**config.mk**
```make
export PLATFORM = asap7
export DESIGN_NAME = fb_rect_writer_flat
export DESIGN_NICKNAME = d
export VERILOG_FILES = /design/src/rtl/fb_rect_writer_if.sv /design/src/rtl/fb_rect_writer.sv /design/src/flat_wrapper.sv
export SDC_FILE = /design/constraint.sdc
export NUM_CORES = 1
export LEC_CHECK = 0
export BUFFER_PORTS_ARGS = -buffer_cell BUFx4_ASAP7_75t_R
export CAP_MARGIN = 20
export CORE_MARGIN = 0.75
export CORE_UTILIZATION = 29
export CORNER = TC
export DETAILED_ROUTE_END_ITERATION = 7
export PLACE_DENSITY = 0.55
export SYNTH_ARGS = -nofsm -noshare
export SYNTH_HDL_FRONTEND = slang
export SYNTH_SLANG_ARGS = --single-unit
```
**constraint.sdc**
```tcl
# times in ps, capacitances in fF
create_clock -name clock -period 815 [get_ports clock]
set_input_delay 40.75 -clock clock [delete_from_list [all_inputs] [get_ports clock]]
set_output_delay 40.75 -clock clock [all_outputs]
set_load 0.5 [all_outputs]
```
**src/rtl/fb_rect_writer_if.sv**
```systemverilog
// Command and framebuffer-write bundle for fb_rect_writer.
// master = command source / pixel sink, slave = the draw engine.
interface fb_rect_writer_if #(
  parameter int ADDR_W = 19,
  parameter int DATA_W = 4
);
  logic              cmd_valid;
  logic              cmd_ready;
  logic [9:0]        cmd_x;
  logic [8:0]        cmd_y;
  logic [9:0]        cmd_w;
  logic [8:0]        cmd_h;
  logic [DATA_W-1:0] cmd_color;
  logic [ADDR_W-1:0] wr_addr;
  logic [DATA_W-1:0] wr_data;
  logic              wr_en;

  modport master (
    output cmd_valid, cmd_x, cmd_y, cmd_w, cmd_h, cmd_color,
    input  cmd_ready, wr_addr, wr_data, wr_en
  );

  modport slave (
    input  cmd_valid, cmd_x, cmd_y, cmd_w, cmd_h, cmd_color,
    output cmd_ready, wr_addr, wr_data, wr_en
  );
endinterface

```
**src/rtl/fb_rect_writer.sv**
```systemverilog
// Rectangle-fill engine: queues (x,y,w,h,colour) commands, clips to screen, writes one pixel per clock.
// Optional FB_CLEAR_EN: a falling vsync edge schedules a full-screen BG_COLOR clear.
module fb_rect_writer #(
  parameter int H_RES      = 640,
  parameter int V_RES      = 480,
  parameter int ADDR_W     = 19,
  parameter int DATA_W     = 4,
  parameter int FIFO_DEPTH = 4,
  parameter int BG_COLOR   = 0
) (
  input  logic           clock,
  input  logic           reset,
  input  logic           vsync,
  fb_rect_writer_if.slave bus,
  output logic           busy,
  output logic           frame_done
);

  localparam int PTR_W = $clog2(FIFO_DEPTH);
  localparam int CNT_W = PTR_W + 1;

  typedef struct packed {
    logic [9:0]        x;
    logic [8:0]        y;
    logic [9:0]        w;
    logic [8:0]        h;
    logic [DATA_W-1:0] color;
  } cmd_t;

  typedef enum logic [1:0] {
    IDLE,
    LOAD,
    FILL
`ifdef FB_CLEAR_EN
    , CLEAR
`endif
  } state_t;

  state_t            state;
  cmd_t              mem [FIFO_DEPTH];
  cmd_t              cur;
  logic [PTR_W-1:0]  wr_ptr, rd_ptr;
  logic [CNT_W-1:0]  count, count_nxt;
  logic              push, pop;

  logic [10:0]       w_last, col;
  logic [9:0]        h_last, row;
  logic [ADDR_W-1:0] addr, row_base;

  logic              offscreen, zero_area;
  logic [10:0]       x_room, w_eff;
  logic [9:0]        y_room, h_eff;
  logic [ADDR_W-1:0] base;

`ifdef FB_CLEAR_EN
  localparam logic [ADDR_W-1:0] LAST_PIX = ADDR_W'(H_RES * V_RES - 1);
  logic vs_meta, vs_sync, vs_prev, vs_fall, clear_pend;
  assign vs_fall = vs_prev & ~vs_sync;
  assign pop     = (state == IDLE) && (count != '0) && !clear_pend;
`else
  logic [DATA_W-1:0] unused_cfg;
  assign unused_cfg = DATA_W'(BG_COLOR) ^ {DATA_W{vsync}};
  assign pop        = (state == IDLE) && (count != '0);
`endif

  assign bus.cmd_ready = (count != CNT_W'(FIFO_DEPTH));
  assign push          = bus.cmd_valid && bus.cmd_ready;

  always_comb begin
    count_nxt = count;
    if (push && !pop)
      count_nxt = count + CNT_W'(1);
    else if (pop && !push)
      count_nxt = count - CNT_W'(1);
  end

  always_ff @(posedge clock) begin
    if (push)
      mem[wr_ptr] <= '{x: bus.cmd_x, y: bus.cmd_y, w: bus.cmd_w, h: bus.cmd_h, color: bus.cmd_color};
  end

  always_ff @(posedge clock or posedge reset) begin
    if (reset) begin
      wr_ptr <= '0;
      rd_ptr <= '0;
      count  <= '0;
    end else begin
      if (push) wr_ptr <= wr_ptr + PTR_W'(1);
      if (pop)  rd_ptr <= rd_ptr + PTR_W'(1);
      count <= count_nxt;
    end
  end

  // y*H_RES as a sum of shifted copies of y, one per set bit of H_RES.
  function automatic logic [ADDR_W-1:0] row_offset(input logic [8:0] y);
    logic [ADDR_W-1:0] acc;
    acc = '0;
    for (int unsigned b = 0; b < 31; b++)
      if (H_RES[b]) acc = acc + (ADDR_W'(y) << b);
    return acc;
  endfunction

  // 11/10-bit clip arithmetic so the room-left and width never wrap.
  always_comb begin
    offscreen = ({1'b0, cur.x} >= 11'(H_RES)) || ({1'b0, cur.y} >= 10'(V_RES));
    x_room    = 11'(H_RES) - {1'b0, cur.x};
    y_room    = 10'(V_RES) - {1'b0, cur.y};
    w_eff     = ({1'b0, cur.w} < x_room) ? {1'b0, cur.w} : x_room;
    h_eff     = ({1'b0, cur.h} < y_room) ? {1'b0, cur.h} : y_room;
    zero_area = offscreen || (w_eff == '0) || (h_eff == '0);
    base      = row_offset(cur.y) + ADDR_W'(cur.x);
  end

  always_ff @(posedge clock or posedge reset) begin
    if (reset) begin
      state       <= IDLE;
      cur         <= '0;
      w_last      <= '0;
      h_last      <= '0;
      col         <= '0;
      row         <= '0;
      addr        <= '0;
      row_base    <= '0;
      bus.wr_en   <= 1'b0;
      bus.wr_addr <= '0;
      bus.wr_data <= '0;
      busy        <= 1'b0;
      frame_done  <= 1'b0;
`ifdef FB_CLEAR_EN
      vs_meta     <= 1'b1;
      vs_sync     <= 1'b1;
      vs_prev     <= 1'b1;
      clear_pend  <= 1'b0;
`endif
    end else begin
      bus.wr_en  <= 1'b0;
      frame_done <= 1'b0;
`ifdef FB_CLEAR_EN
      vs_meta <= vsync;
      vs_sync <= vs_meta;
      vs_prev <= vs_sync;
      if (vs_fall && state != CLEAR) clear_pend <= 1'b1;
`endif
      case (state)
        IDLE: begin
`ifdef FB_CLEAR_EN
          if (clear_pend) begin
            clear_pend  <= 1'b0;
            state       <= CLEAR;
            addr        <= '0;
            bus.wr_data <= DATA_W'(BG_COLOR);
            busy        <= 1'b1;
          end else
`endif
          if (count != '0) begin
            cur   <= mem[rd_ptr];
            state <= LOAD;
            busy  <= 1'b1;
          end else begin
            busy <= (count_nxt != '0);
          end
        end
        LOAD: begin
          if (zero_area) begin
            state      <= IDLE;
            busy       <= (count_nxt != '0);
            frame_done <= (count_nxt == '0);
          end else begin
            state       <= FILL;
            w_last      <= w_eff - 11'd1;
            h_last      <= h_eff - 10'd1;
            col         <= '0;
            row         <= '0;
            addr        <= base;
            row_base    <= base;
            bus.wr_data <= cur.color;
          end
        end
        FILL: begin
          bus.wr_en   <= 1'b1;
          bus.wr_addr <= addr;
          if (col == w_last) begin
            if (row == h_last) begin
              state      <= IDLE;
              busy       <= (count_nxt != '0);
              frame_done <= (count_nxt == '0);
            end else begin
              row      <= row + 10'd1;
              col      <= '0;
              addr     <= row_base + ADDR_W'(H_RES);
              row_base <= row_base + ADDR_W'(H_RES);
            end
          end else begin
            col  <= col + 11'd1;
            addr <= addr + ADDR_W'(1);
          end
        end
`ifdef FB_CLEAR_EN
        CLEAR: begin
          bus.wr_en   <= 1'b1;
          bus.wr_addr <= addr;
          if (addr == LAST_PIX) begin
            state <= IDLE;
            busy  <= (count_nxt != '0);
          end else begin
            addr <= addr + ADDR_W'(1);
          end
        end
`endif
        default: state <= IDLE;
      endcase
    end
  end

endmodule

```
**src/flat_wrapper.sv**
```systemverilog
// flat-port wrapper written by rule: the top's interface ports become plain ports
module fb_rect_writer_flat 
#(
  parameter int H_RES      = 640,
  parameter int V_RES      = 480,
  parameter int ADDR_W     = 19,
  parameter int DATA_W     = 4,
  parameter int FIFO_DEPTH = 4,
  parameter int BG_COLOR   = 0
)
  (clock, reset, vsync, busy, frame_done, bus_cmd_valid, bus_cmd_x, bus_cmd_y, bus_cmd_w, bus_cmd_h, bus_cmd_color, bus_cmd_ready, bus_wr_addr, bus_wr_data, bus_wr_en);
  fb_rect_writer_if #(.ADDR_W(ADDR_W), .DATA_W(DATA_W)) bus_i ();
  input  logic clock;
  input  logic reset;
  input  logic vsync;
  output logic busy;
  output logic frame_done;
  input wire logic [$bits(bus_i.cmd_valid)-1:0] bus_cmd_valid;
  input wire logic [$bits(bus_i.cmd_x)-1:0] bus_cmd_x;
  input wire logic [$bits(bus_i.cmd_y)-1:0] bus_cmd_y;
  input wire logic [$bits(bus_i.cmd_w)-1:0] bus_cmd_w;
  input wire logic [$bits(bus_i.cmd_h)-1:0] bus_cmd_h;
  input wire logic [$bits(bus_i.cmd_color)-1:0] bus_cmd_color;
  output wire logic [$bits(bus_i.cmd_ready)-1:0] bus_cmd_ready;
  output wire logic [$bits(bus_i.wr_addr)-1:0] bus_wr_addr;
  output wire logic [$bits(bus_i.wr_data)-1:0] bus_wr_data;
  output wire logic [$bits(bus_i.wr_en)-1:0] bus_wr_en;
  assign bus_i.cmd_valid = bus_cmd_valid;
  assign bus_i.cmd_x = bus_cmd_x;
  assign bus_i.cmd_y = bus_cmd_y;
  assign bus_i.cmd_w = bus_cmd_w;
  assign bus_i.cmd_h = bus_cmd_h;
  assign bus_i.cmd_color = bus_cmd_color;
  assign bus_cmd_ready = bus_i.cmd_ready;
  assign bus_wr_addr = bus_i.wr_addr;
  assign bus_wr_data = bus_i.wr_data;
  assign bus_wr_en = bus_i.wr_en;
  fb_rect_writer #(.H_RES(H_RES), .V_RES(V_RES), .ADDR_W(ADDR_W), .DATA_W(DATA_W), .FIFO_DEPTH(FIFO_DEPTH), .BG_COLOR(BG_COLOR)) u_core (.clock(clock), .reset(reset), .vsync(vsync), .bus(bus_i), .busy(busy), .frame_done(frame_done));
endmodule
```
==> Word level (Yosys, flattened, before mapping) <==
Memories as Yosys holds them, arrays and structs flattened. A register that Yosys moved wholly into a read port is not among the register bits.
Index checks and enable logic that the tools add are counted.
{ "word_totals": {"ff_bits": 115, "wordCells": 105, "mem_count": 1, "output_inout_bits": 27, "ram_bits": 168} }
{ "memory_table": {"columns": ["name", "depth", "width", "read_ports", "rd_ports_with_merged_regs", "write_ports", "line_no", "text"], "rows": [
  ["u_core.mem", 4, 42, 1, 1, 1, "fb_rect_writer.sv:40", "cmd_t mem [FIFO_DEPTH];"]
]} }
{ "classes": {"n_reduce_logical": 23, "mux": 35, "n_bitwise": 1, "magnitude_cmp": 4, "add_sub_neg": 14, "eq_ne": 12} }
{ "op_table": {"columns": ["op", "count"], "rows": [
  ["2-to-1 mux 19 bit", 4],
  ["case mux 19 bit (2 select lines)", 2],
  ["2-to-1 mux 11 bit", 4],
  ["2-to-1 mux 10 bit", 4],
  ["case mux 11 bit (2 select lines)", 1],
  ["case mux 10 bit (2 select lines)", 1],
  ["adder 16 x 18 -> 19 bit", 1],
  ["adder 19 x 1 -> 19 bit (second input constant)", 1],
  ["adder 19 x 10 -> 19 bit", 1],
  ["adder 19 x 10 -> 19 bit (second input constant)", 1],
  ["adder 11 x 1 -> 11 bit (second input constant)", 1],
  ["equality test 11 bit", 1],
  ["logical NOT 11 bit", 1],
  ["< comparator 10 x 11 -> 1 bit", 1],
  ["subtractor 10 x 10 -> 11 bit (first input constant)", 1],
  ["subtractor 11 x 1 -> 11 bit (second input constant)", 1],
  ["adder 10 x 1 -> 10 bit (second input constant)", 1],
  ["equality test 10 bit", 1],
  [">= comparator 10 bit (second input constant)", 1],
  ["logical NOT 10 bit", 1],
  ["< comparator 9 x 10 -> 1 bit", 1],
  ["2-to-1 mux 1 bit", 10],
  ["subtractor 10 x 1 -> 10 bit (second input constant)", 1],
  ["subtractor 9 x 9 -> 10 bit (first input constant)", 1],
  ["other kinds (25)", 46]
]} }

==> Logic depth before layout (Yosys ltp) <==
Gate-level depths: netlist of run 1.
{ "depth": {"ltp_word": 10, "ltp_mapped": 14} }

==> Least setup slack after synthesis of run 1 <==
OpenSTA, ideal clock, no wires.
{ "synth_timing": {"path_kind": "reg2reg", "start": "reg u_core.cur[23] (netlist bit)", "end": "reg u_core.row_base[11]", "stages_incl_launch_ff": 15, "arrival_ps": 478.3, "path_buffers": 4, "path_slack_ps": 317.9, "required_ps": 796.2, "setup_ps": 18.8, "path_cell_list": "DFFASRHQNx1 BUFx2 AND5x2 NOR3x1 NOR2x1 AO33x2 AOI221x1 BUFx3 NAND3x1 AOI21x1 AOI21x1 BUFx3 BUFx3 AO211x2 OA21x2"} }
{ "synth_via": {"elab_chain_len": 7, "word_cells_on_any_way": 14} }
{ "synth_lines": {"columns": ["element", "line_no", "text"], "rows": [
  ["from (decl)", "fb_rect_writer.sv:41", "cmd_t cur;"],
  ["from (signal assigned)", "fb_rect_writer.sv:156", "cur <= mem[rd_ptr];"],
  ["subtractor 9 x 9 -> 10 bit", "fb_rect_writer.sv:107", "y_room = 10'(V_RES) - {1'b0, cur.y};"],
  ["< comparator 9 x 10 -> 1 bit", "fb_rect_writer.sv:109", "h_eff = ({1'b0, cur.h} < y_room) ? {1'b0, cur.h} : y_room;"],
  ["2-to-1 mux 10 bit", "fb_rect_writer.sv:109", null],
  ["logical NOT 10 bit", "fb_rect_writer.sv:110", "zero_area = offscreen || (w_eff == '0) || (h_eff == '0);"],
  ["logical OR 1 bit", "fb_rect_writer.sv:110", null],
  ["!= test 2 bit (no line)", null, null],
  ["AND reduction 4 bit (no line)", null, null],
  ["to (signal assigned)", "fb_rect_writer.sv:175", "row_base <= base;"],
  ["to (signal assigned)", "fb_rect_writer.sv:191", "row_base <= row_base + ADDR_W'(H_RES);"],
  ["to (decl)", "fb_rect_writer.sv:48", "logic [ADDR_W-1:0] addr, row_base;"]
]} }
Parallel ways exist; a longest one is shown, timed or not. The select of a mux whose other input is x is not followed.
A chain may end at the register's enable or synchronous reset.

==> Worst setup path after layout of run 1 <==
{ "layout_timing": {"start": "reg u_core.cur[23] (netlist bit)", "end": "reg u_core.addr[18]"} }
{ "layout_via": {"elab_chain_len": 7, "word_cells_on_any_way": 14} }
{ "layout_lines": {"columns": ["element", "line_no", "text"], "rows": [
  ["subtractor 9 x 9 -> 10 bit", "fb_rect_writer.sv:107", null],
  ["< comparator 9 x 10 -> 1 bit", "fb_rect_writer.sv:109", null],
  ["2-to-1 mux 10 bit", "fb_rect_writer.sv:109", null],
  ["logical NOT 10 bit", "fb_rect_writer.sv:110", null],
  ["logical OR 1 bit", "fb_rect_writer.sv:110", null],
  ["!= test 2 bit (no line)", null, null],
  ["AND reduction 3 bit (no line)", null, null],
  ["to (signal assigned)", "fb_rect_writer.sv:174", "addr <= base;"],
  ["to (signal assigned)", "fb_rect_writer.sv:190", "addr <= row_base + ADDR_W'(H_RES);"],
  ["to (signal assigned)", "fb_rect_writer.sv:195", "addr <= addr + ADDR_W'(1);"],
  ["to (decl)", "fb_rect_writer.sv:48", null]
]} }
Parallel ways exist; a longest one is shown, timed or not. The select of a mux whose other input is x is not followed.

==> metrics.csv, run 1 <==
stage;metric;value;unit
logic_synthesis;syn_area;264;sq um
route;routed_via_density;7.26;
layout;finalNonFillerCells;2452;
cts;cts_buffers;19;
layout;fin_util;32.3;%
floorplan;core-area;903;sq um
critical_path;crit_start;u_core.cur[23];
route;firstDrtPassIters;4;
sta;fin_crit_sh;81.9;%
logic_synthesis;synth-async-reset-ratio;48.3;%
logic_synthesis;syn_area_per_cell;0.135;sq um
critical_path;worst_setup_path_start_kind;flop;
power_and_ir_drop;ir_worst_vdd;0.00303;V
critical_path;worst_r2r_path_depth;12;
route;routed-via-count;17800;
sta;tightest_slew;279;ps
grt;track_usage;6.72;%
sta;hold_violations;0;
cts;cts_buffer_depth;3;
layout;drive_gt1_share;26.2;%
floorplan;rows;111;
sta;fin_setup_tns;0;ps
grt;first_global_vias;16500;
cts;cts_resized;0;
critical_path;cp-end-kind;flop;
critical_path;reg2reg_from;u_core.cur[23];
route;antenna_left;0;
critical_path;critical_path.max_fanout;19;
cts;clock_sinks;325;
hold_path;holdCritPathClass;in -> async;
critical_path;crit_required;887;ps
grt;grt_max_degree;113;
logic_synthesis;synth_cells;1947;
cts;cts_tree;done;
sta;rsz0062_at_grt;no;
layout;final_net_count;2210;
critical_path;r2r-end;u_core.addr[18];
cts;clkTransAtPathRegs;19;ps
place;post-place-ws;153;ps
sta;setup_viol;0;
logic_synthesis;netlist.area_leader.share;22.6;%
floorplan;die_y;31.7;microns
floorplan;pin_count;73;
logic_synthesis;synth.area.top_cells;DFFASRHQNx1 (23%), DFFHQNx1 (19%), AO21x1 (9.5%);
run_status;status;finished, final reports clean;
route;post_drt_wl_per_cell;2.32;microns
sta;drv_slew;0;
power_and_ir_drop;power_density;11400;mW/mm^2
sta;fin_crit;668;ps
critical_path;arrival;739;ps
grt;grt_overflow;0;
place;place.gp.congestion;0.541;
cts;clk_latency;94;ps
grt;grt_pass1_wl;8840;microns
power_and_ir_drop;power.leakage;208;nW
layout;antenna_cells;0;
route;drc;0;
sta;hold-worst-slack;7.18;ps
sta;max_slew_margin;12.8;%
critical_path;crit_end;u_core.addr[18];
logic_synthesis;synth_top_area_cell;DFFASRHQNx1;
logic_synthesis;synth_ff_type;DFFHQNx1;
floorplan;fp.dieW;31.7;microns
floorplan;initial_core_util;29.2;%
logic_synthesis;ys_warn_count;1;
logic_synthesis;synth_cell_types;49;
route;drt-initial-drc-count;452;
place;port_buffers;71;
logic_synthesis;synth_seq_cells;325;
logic_synthesis;synth_seq_area_share;41.1;%
floorplan;die_area;0.00100;sq mm
cts;clockRootBuffer;BUFx8;
layout;area.growth.synth_to_final;10.7;%
place;dp_cells;2332;
route;wl;5680;microns
critical_path;critPathKind;reg -> reg;
place;dp_hpwl;3760;microns
cts;htreeDepth;1;
sta;finalClockSkew;12.2;ps
run;maxCapViolations;0;
sta;setup_ws;147;ps
critical_path;reg2reg_slack;147;ps
sta;max_freq;1.50;GHz
[power by group]
part / leakage (nW) / internal [mW] / total, mW / switching (mW)
sequential: 66.0 / 0.852 / 1.09 / 0.237
combinational: 130 / 0.955 / 1.87 / 0.910
clock: 12.1 / 0.191 / 0.366 / 0.175
total: 208 / 2.00 / 3.32 / 1.32
[metal layers]
metal / share of wire [%] / wire length [microns] / vias to the layer above / GRT usage [%]
M2: 45 / 2540 / 10100 / 17.5
M3: 47 / 2690 / 713 / 13.3
M4: 6.0 / 338 / 64 / 1.01
M6: 0 / 0 / 0 / 0
M7: 0 / 0 / - / 0
M5: 1.8 / 103 / 0 / 0.887
M1: - / - / 6922 / -
[layout by cell type (no fill, tap or decap), types with 5 or more instances in the layout]
cell,n
BUFx4,71
AOI21x1,87
AO32x1,11
OA211x2,62
AO211x2,7
OA21x2,59
AND2x2,87
AND3x1,48
NAND3x1,7
AO22x1,6
DFFHQNx1,168
NOR2x1,226
AO221x1,35
OR4x1,22
DFFASRHQNx1,157
AOI221x1,5
TIEHIx1,157
XNOR2x2,64
OR3x1,63
OAI22x1,5
OAI21x1,37
OR5x1,5
BUFx16f,16
AO21x1,285
XOR2x2,19
AND4x1,32
INVx3,5
BUFx6f,6
AOI22x1,8
NAND2x1,75
OR2x2,26
BUFx3,19
BUFx2,88
INVx1,153
OA22x2,5
[cells by family after synthesis]
group	synth area share [%]
AOI/OAI and AO/OA	25.9
and+or+nand+nor	20.7
other	0.0166
xor gates and xnor gates	5.11
buffers and inverters	6.84
DFF	41.1
adders and majority gates	0.282
[flip-flops by register name, summed over array words and instances (netlist names), 2 cells and up]
signal,count
u_core.h_last,10
u_core.wr_ptr,2
u_core.state,2
u_core.w_last,11
u_core.bus.wr_addr,19
u_core.addr,19
u_core.col,11
u_core.count,3
u_core.row,10
u_core.cur,42
u_core.bus.wr_data,4
u_core.rd_ptr,2
u_core.row_base,19
u_core.mem,168
[how the worst min path moves through the flow]
stage,startpoint,endpoint,depth (start not counted),slack (ps)
after detailed placement,u_core.row_base[4],u_core.row_base[4],1,58
after global placement,u_core.row_base[4],u_core.row_base[4],1,57
after floorplan,bus_cmd_color[0],u_core.mem[0][0],1,49
final,reset,u_core.col[6],4,7
after global routing,reset,u_core.col[6],4,5
after CTS,bus_cmd_color[1],u_core.mem[0][1],4,5
[worst max-delay path, cell delays in order (launching register included)]
cell and delay, ps:
DFFASRHQNx1 99, AND5x2 66, NOR3x1 42, NOR2x1 18, AO33x2 31, AOI221x1 69
BUFx3 56, NAND2x1 23, NAND2x1 22, AO21x2 59, OA21x2 60, INVx4 40
AO221x1 42
[metrics by stage]
step / area (sq um) / power, mW
floorplan: 271 / 2.76
global placement: 277 / 2.95
detailed placement: 277 / 2.96
CTS: 292 / 3.33
global route: 292 / 3.46
finish: 292 / 3.32
[layout make-up]
class	count	area [sq um]
fillers	4062	611
tie cells	157	6.87
repair buffers	182	16.1
flip-flops and latches	325	109
multi-input cells	1318	137
clock buffers	26	7.20
clock inverters	8	0.919
well taps	278	8.11
inverters	158	7.06
[cell usage after synthesis, types with 9 or more instances]
library cell / count
AO21x1: 285
NOR2x1: 226
DFFHQNx1: 168
DFFASRHQNx1: 157
INVx1: 157
BUFx2: 131
AND2x2: 87
AOI21x1: 87
NAND2x1: 75
XNOR2x2: 64
OR3x1: 63
OA211x2: 62
OA21x2: 59
AND3x1: 48
OAI21x1: 37
AO221x1: 35
AND4x1: 32
OR2x2: 26
OR4x1: 22
XOR2x2: 19
AO32x1: 11
BUFx3: 9
[timing repair]
action | CTS | global route
hold buffers | 86 | 0
setup buffers | 0 | 0
hold endpoints to repair | 213 | 0
Power figures use the tool's default switching activity.
==> run 2, diff against run 1 <==
clock period = 650 ps   (was 815 ps; I/O delays follow)
==> run 2 against run 1 <==
  * Setup slack worse by 110 ps
  * Cell count increased by 3.7%
  * Combinational power grew 30%
  * Utilization increased by 0.92 points
  * Sequential power grew 24%
  * Power is 29% higher
  * Maximum frequency is 8.2% higher
  * Critical path type unchanged
==> metrics.csv, run 2 (synthesis gave the netlist of run 1 again) <==
stage;metric;value;unit;change
run_status;status;finished, final reports clean;;unchanged
power_and_ir_drop;clkPwrFrac;11.4;%;was 11.0%
route;firstDrtPassIters;4;;unchanged
place;place.gp.congestion;0.560;;was 0.541
cts;cts_resized;0;;unchanged
cts;cts_buffer_depth;3;;unchanged
sta;setup_ws;33.1;ps;was 147 ps
floorplan;rows;111;;unchanged
route;routed_via_density;7.29;;was 7.26
place;placed_area;279;sq um;was 277 sq um
grt;track_usage;6.92;%;was 6.72%
power_and_ir_drop;ir_worst_vdd;0.00399;V;was 0.00303 V
layout;final_cell_mix;AO21x1 (285), NOR2x1 (226), DFFHQNx1 (168);;unchanged
critical_path;arrival;686;ps;was 739 ps
run;maxCapViolations;0;;unchanged
layout;reg_top3;u_core.mem (168), u_core.cur (42);;unchanged
power_and_ir_drop;comb_power_share;57.1;%;was 56.2%
sta;fin_setup_tns;0;ps;unchanged
cts;clockRootBuffer;BUFx8;;unchanged
place;port_buffers;71;;unchanged
sta;fin_crit_sh;94.9;%;was 81.9%
route;routed-via-count;18500;;was 17,800
sta;max_slew_margin;9.36;%;was 12.8%
route;drc;0;;unchanged
power_and_ir_drop;power.total;4.28;mW;was 3.32 mW
place;post-place-ws;46.2;ps;was 153 ps
critical_path;cp-end-kind;flop;;unchanged
route;drt-initial-drc-count;471;;was 452
route;wl;5850;microns;was 5680 microns
route;wl_m3;2870;microns;was 2690 microns
sta;tightest_slew;290;ps;was 279 ps
critical_path;worst_setup_path_start_kind;flop;;unchanged
sta;max_freq;1.62;GHz;was 1.50 GHz
route;wl_m2;2550;microns;was 2540 microns
route;route.m4.wl;360;microns;was 338 microns
layout;largest_reg_flops;168;;unchanged
cts;clkTransAtPathRegs;19;ps;about the same
cts;cts_tree;done;;unchanged
cts;htreeDepth;1;;unchanged
critical_path;crit_required;719;ps;was 887 ps
sta;rsz0062_at_grt;no;;unchanged
power_and_ir_drop;power.leakage;217;nW;was 208 nW
sta;setup_viol;0;;unchanged
layout;antenna_cells;0;;unchanged
cts;clk_latency;98;ps;was 94 ps
route;top_layer_used;M5;;unchanged
sta;finalClockSkew;14.0;ps;was 12.2 ps
layout;postLayoutCellArea;300;sq um;was 292 sq um
cts;clock_sinks;325;;unchanged
floorplan;die_y;31.7;microns;unchanged
cts;cts_buffers;20;;was 19
place;dp_hpwl;3940;microns;was 3760 microns
grt;grt_overflow;0;;unchanged
layout;drive_gt1_share;29.1;%;was 26.2%
critical_path;critical_path.max_fanout;36;;was 19
layout;final_net_count;2300;;was 2,210
route;post_drt_wl_per_cell;2.30;microns;was 2.32 microns
layout;area.growth.synth_to_final;13.8;%;was 10.7%
power_and_ir_drop;seqPwrFrac;31.5;%;was 32.8%
hold_path;holdCritPathClass;in -> reg;;was in -> async
power_and_ir_drop;internal-power;2.57;mW;was 2.00 mW
floorplan;die_area;0.00100;sq mm;unchanged
cts;cts_setup_buffers;0;;unchanged
floorplan;fp.dieW;31.7;microns;unchanged
layout;regMostFlops;u_core.mem;;unchanged
grt;grt_max_degree;106;;was 113
floorplan;core-area;903;sq um;unchanged
floorplan;initial_core_util;29.2;%;unchanged
layout;layout_commonest_cell;AO21x1;;unchanged
route;antenna_left;0;;unchanged
sta;fin_crit;617;ps;was 668 ps
grt;first_global_vias;16900;;was 16,500
sta;hold_violations;0;;unchanged
floorplan;pin_count;73;;unchanged
power_and_ir_drop;p_sw;1.71;mW;was 1.32 mW
sta;drv_slew;0;;unchanged
power_and_ir_drop;power_density;14200;mW/mm^2;was 11,400 mW/mm^2
grt;grt_pass1_wl;9050;microns;was 8840 microns
power_and_ir_drop;swShare;39.9;%;was 39.8%
critical_path;critPathKind;reg -> reg;;unchanged
[run 2: cell count changes in the layout (fill, tap and decap cells not counted), sizes merged]
cell | previous run | this run
CKINVDC | 1 | 3
BUF | 208 | 297
[run 2: power groups by stage]
| stage | Combinational, mW | Sequential [mW] | Clock, mW |
|---|---|---|---|
| after floorplan | 2.18 | 1.29 | 0 |
| after global placement | 2.37 | 1.36 | 0 |
| after detailed placement | 2.39 | 1.37 | 0 |
| after CTS | 2.44 | 1.35 | 0.494 |
| after global routing | 2.56 | 1.37 | 0.512 |
| final | 2.44 | 1.35 | 0.487 |
[run 2: repair_timing]
| action | 4_1_cts | 5_1_grt |
|---|---|---|
| setup endpoints to repair | 0 | 0 |
| hold buffers | 152 | 5 |
| endpoints found under the hold margin | 222 | 10 |
[run 2: critical path, cell delays in order (launching register included)]
cell and delay, ps:
DFFASRHQNx1 97, AND4x1 67, XNOR2x2 49, OA22x2 30
OR3x1 36, AOI211x1 37, OR4x1 32, AOI221x1 39
AOI21x1 32, BUFx3 60, AO21x1 66, AO32x1 37
[run 2: worst paths after layout]
path,start,endpoint,slack [ps],cells past startpoint
min in group asynchronous,reset,u_core.col[8],12,5
hold / removal,bus_cmd_y[4],u_core.mem[0][27],4,4
max in group asynchronous,reset,u_core.h_last[5],429,7
setup reg to reg,u_core.cur[34],u_core.row_base[16],33,11
hold reg to reg,u_core.row_base[4],u_core.row_base[4],57,1
setup / recovery,u_core.cur[34],u_core.row_base[16],33,11
[run 2: per-stage QoR]
stage          hold WS [ps]  std cells  utilization [%]
6_report               4.04       2543             33.2
5_1_grt              0.0686       2543             33.2
4_1_cts              0.0529       2537             33.1
3_5_place_dp           57.8       2349             30.9
3_3_place_gp           56.7       2349             30.9
2_1_floorplan          40.7       2103                -
[run 2: routing by layer]
layer	vias up	global-route usage [%]
M5	0	0.707
M7	-	0
M1	7102	-
M4	72	0.995
M2	10600	17.5
M6	0	0
M3	770	14.3
[run 2: final cells by class]
type,count,area (sq um)
clock buffers,26,7.28
clock inverters,10,1.97
fillers,4099,603
inverters,158,7.06
multi-input cells,1318,137
flip-flops and latches,325,109
well taps,278,8.11
tie cells,157,6.87
repair buffers,271,23.3
==> run 3, diff against run 2 <==
HOLD_SLACK_MARGIN = 8.0   (was not set)
==> run 3 against run 2 <==
  * Register-to-register slack barely moved
  * Setup slack got worse by 0.076 ps
  * Global-route usage barely moved
  * Sequential share of layout area fell by 0.19 points
  * Largest cell class unchanged
==> metrics.csv, run 3 (synthesis gave the netlist of run 1 again) <==
stage;metric;value;unit;change
sta;fin_crit_sh;94.9;%;about the same
sta;drv_slew;0;;unchanged
critical_path;crit_start;u_core.cur[34];;unchanged
floorplan;die_y;31.7;microns;unchanged
critical_path;worst_setup_path_start_kind;flop;;unchanged
sta;fin_crit;617;ps;about the same
run_status;status;finished, final reports clean;;unchanged
cts;cts_buffers;20;;unchanged
cts;clk_latency;98;ps;about the same
layout;regMostFlops;u_core.mem;;unchanged
cts;htreeDepth;1;;unchanged
cts;cts_resized;0;;unchanged
critical_path;crit_required;719;ps;about the same
route;drc;0;;unchanged
grt;first_global_vias;17200;;was 16,900
critical_path;critPathKind;reg -> reg;;unchanged
power_and_ir_drop;power.total;4.29;mW;was 4.28 mW
route;routed_via_density;7.23;;was 7.29
cts;clkTransAtPathRegs;20;ps;was 19 ps
layout;reg_top3;u_core.mem (168), u_core.cur (42);;unchanged
place;port_buffers;71;;unchanged
floorplan;rows;111;;unchanged
grt;grt_pass1_wl;9110;microns;was 9050 microns
layout;layout_commonest_cell;AO21x1;;unchanged
critical_path;arrival;686;ps;about the same
critical_path;cp-end-kind;flop;;unchanged
grt;grt_max_degree;106;;unchanged
sta;finalClockSkew;14.2;ps;was 14.0 ps
layout;fillers;4104;;was 4,099
layout;multi_input_comb_area;137;sq um;unchanged
layout;largest_reg_flops;168;;unchanged
route;top_layer_used;M5;;unchanged
route;route.m4.wl;359;microns;was 360 microns
cts;clock_sinks;325;;unchanged
route;wl_m3;2890;microns;was 2870 microns
route;wl_m2;2550;microns;about the same
sta;tightest_slew;318;ps;was 290 ps
layout;fin_util;33.4;%;was 33.2%
sta;hold_violations;0;;unchanged
layout;final_net_count;2317;;was 2,300
place;dp_hpwl;3940;microns;unchanged
critical_path;cpMaxStageDelayCell;DFFASRHQNx1;;unchanged
layout;drive_gt1_share;29.7;%;was 29.1%
grt;track_usage;6.96;%;was 6.92%
route;antenna_left;0;;unchanged
layout;area.growth.synth_to_final;14.4;%;was 13.8%
critical_path;reg2reg_from;u_core.cur[34];;unchanged
sta;max_freq;1.62;GHz;about the same
cts;cts_buffer_depth;3;;unchanged
floorplan;initial_core_util;29.2;%;unchanged
route;wl;5880;microns;was 5850 microns
run;maxCapViolations;0;;unchanged
sta;fin_setup_tns;0;ps;unchanged
hold_path;holdCritPathClass;in -> async;;was in -> reg
grt;grt_overflow;0;;unchanged
route;routed-via-count;18500;;about the same
sta;max_slew_margin;0.709;%;was 9.36%
layout;regArea;109;sq um;unchanged
layout;antenna_cells;0;;unchanged
critical_path;critical_path.max_fanout;36;;unchanged
power_and_ir_drop;power.leakage;219;nW;was 217 nW
cts;cts_tree;done;;unchanged
route;firstDrtPassIters;5;;was 4
power_and_ir_drop;ir_worst_vdd;0.00400;V;was 0.00399 V
route;post_drt_wl_per_cell;2.30;microns;about the same
floorplan;die_area;0.00100;sq mm;unchanged
floorplan;core-area;903;sq um;unchanged
route;drt-initial-drc-count;446;;was 471
layout;final_cell_mix;AO21x1 (285), NOR2x1 (226), BUFx2 (174);;was AO21x1 (285), NOR2x1 (226), DFFHQNx1 (168)
place;place.gp.congestion;0.560;;unchanged
sta;rsz0062_at_grt;no;;unchanged
layout;postLayoutCellArea;302;sq um;was 300 sq um
power_and_ir_drop;power_density;14200;mW/mm^2;about the same
critical_path;path_cells;AND4x1 > XNOR2x2 > OA22x2 > OR3x1 > AOI211x1 > OR4x1 > AOI221x1 > AOI21x1 > BUFx3 > AO21x1 > AO32x1;;unchanged
place;placed_area;279;sq um;unchanged
floorplan;fp.dieW;31.7;microns;unchanged
cts;clockRootBuffer;BUFx8;;unchanged
sta;setup_viol;0;;unchanged
floorplan;pin_count;73;;unchanged
sta;hold-worst-slack;12.0;ps;was 4.04 ps
critical_path;slowest_delay;97;ps;about the same
==> run 3: metal layers <==
| layer | vias to the layer above | global-route usage (%) |
|---|---|---|
| M3 | 772 | 14.5 |
| M7 | - | 0 |
| M2 | 10500 | 17.5 |
| M6 | 0 | 0 |
| M4 | 71 | 0.975 |
| M1 | 7136 | - |
| M5 | 0 | 0.707 |
==> run 3: area by class of cell <==
type | instances | area share [%]
tie cells | 157 | 2.28
repair buffers | 288 | 8.24
clock inverters | 10 | 0.652
clock buffers | 26 | 2.41
inverters | 158 | 2.34
flip-flops and latches | 325 | 36.0
well taps | 278 | 2.69
multi-input cells | 1318 | 45.4
==> run 3: final timing paths <==
kind | end | slack [ps] | depth (start not counted)
worst max-delay path | u_core.row_base[16] | 33 | 11
worst min-delay path | u_core.cur[34] | 12 | 5
worst max register to register | u_core.row_base[16] | 33 | 11
worst min register to register | u_core.row_base[4] | 57 | 1
max in group asynchronous | u_core.h_last[3] | 452 | 8
min in group clock | u_core.wr_ptr[1] | 18 | 5
==> run 3: power breakdown <==
part | total, mW | internal (mW) | switching [mW]
Combinational | 2.46 | 1.26 | 1.20
Sequential | 1.35 | 1.07 | 0.278
Clock | 0.488 | 0.250 | 0.238
Total | 4.29 | 2.58 | 1.71
==> run 3: timing repair <==
action	in CTS	in global routing
hold buffers	173	0
endpoints found under the hold margin	223	0
setup buffers	0	0
==> run 3: per-stage QoR <==
step,instances,setup slack [ps]
6_report,2560,33.0
3_5_place_dp,2349,46.2
5_1_grt,2560,10.0
3_3_place_gp,2349,55.6
4_1_cts,2558,34.2
2_1_floorplan,2103,153
==> run 3: worst max-delay path, delay by kind of cell (launching register included) <==
family,cells,cell delay (ps)
AO/OA/AOI/OAI,6,240
AND/OR/NAND/NOR,3,134
flip-flops,1,97
buffers and inverters,1,60
XOR/XNOR,1,49
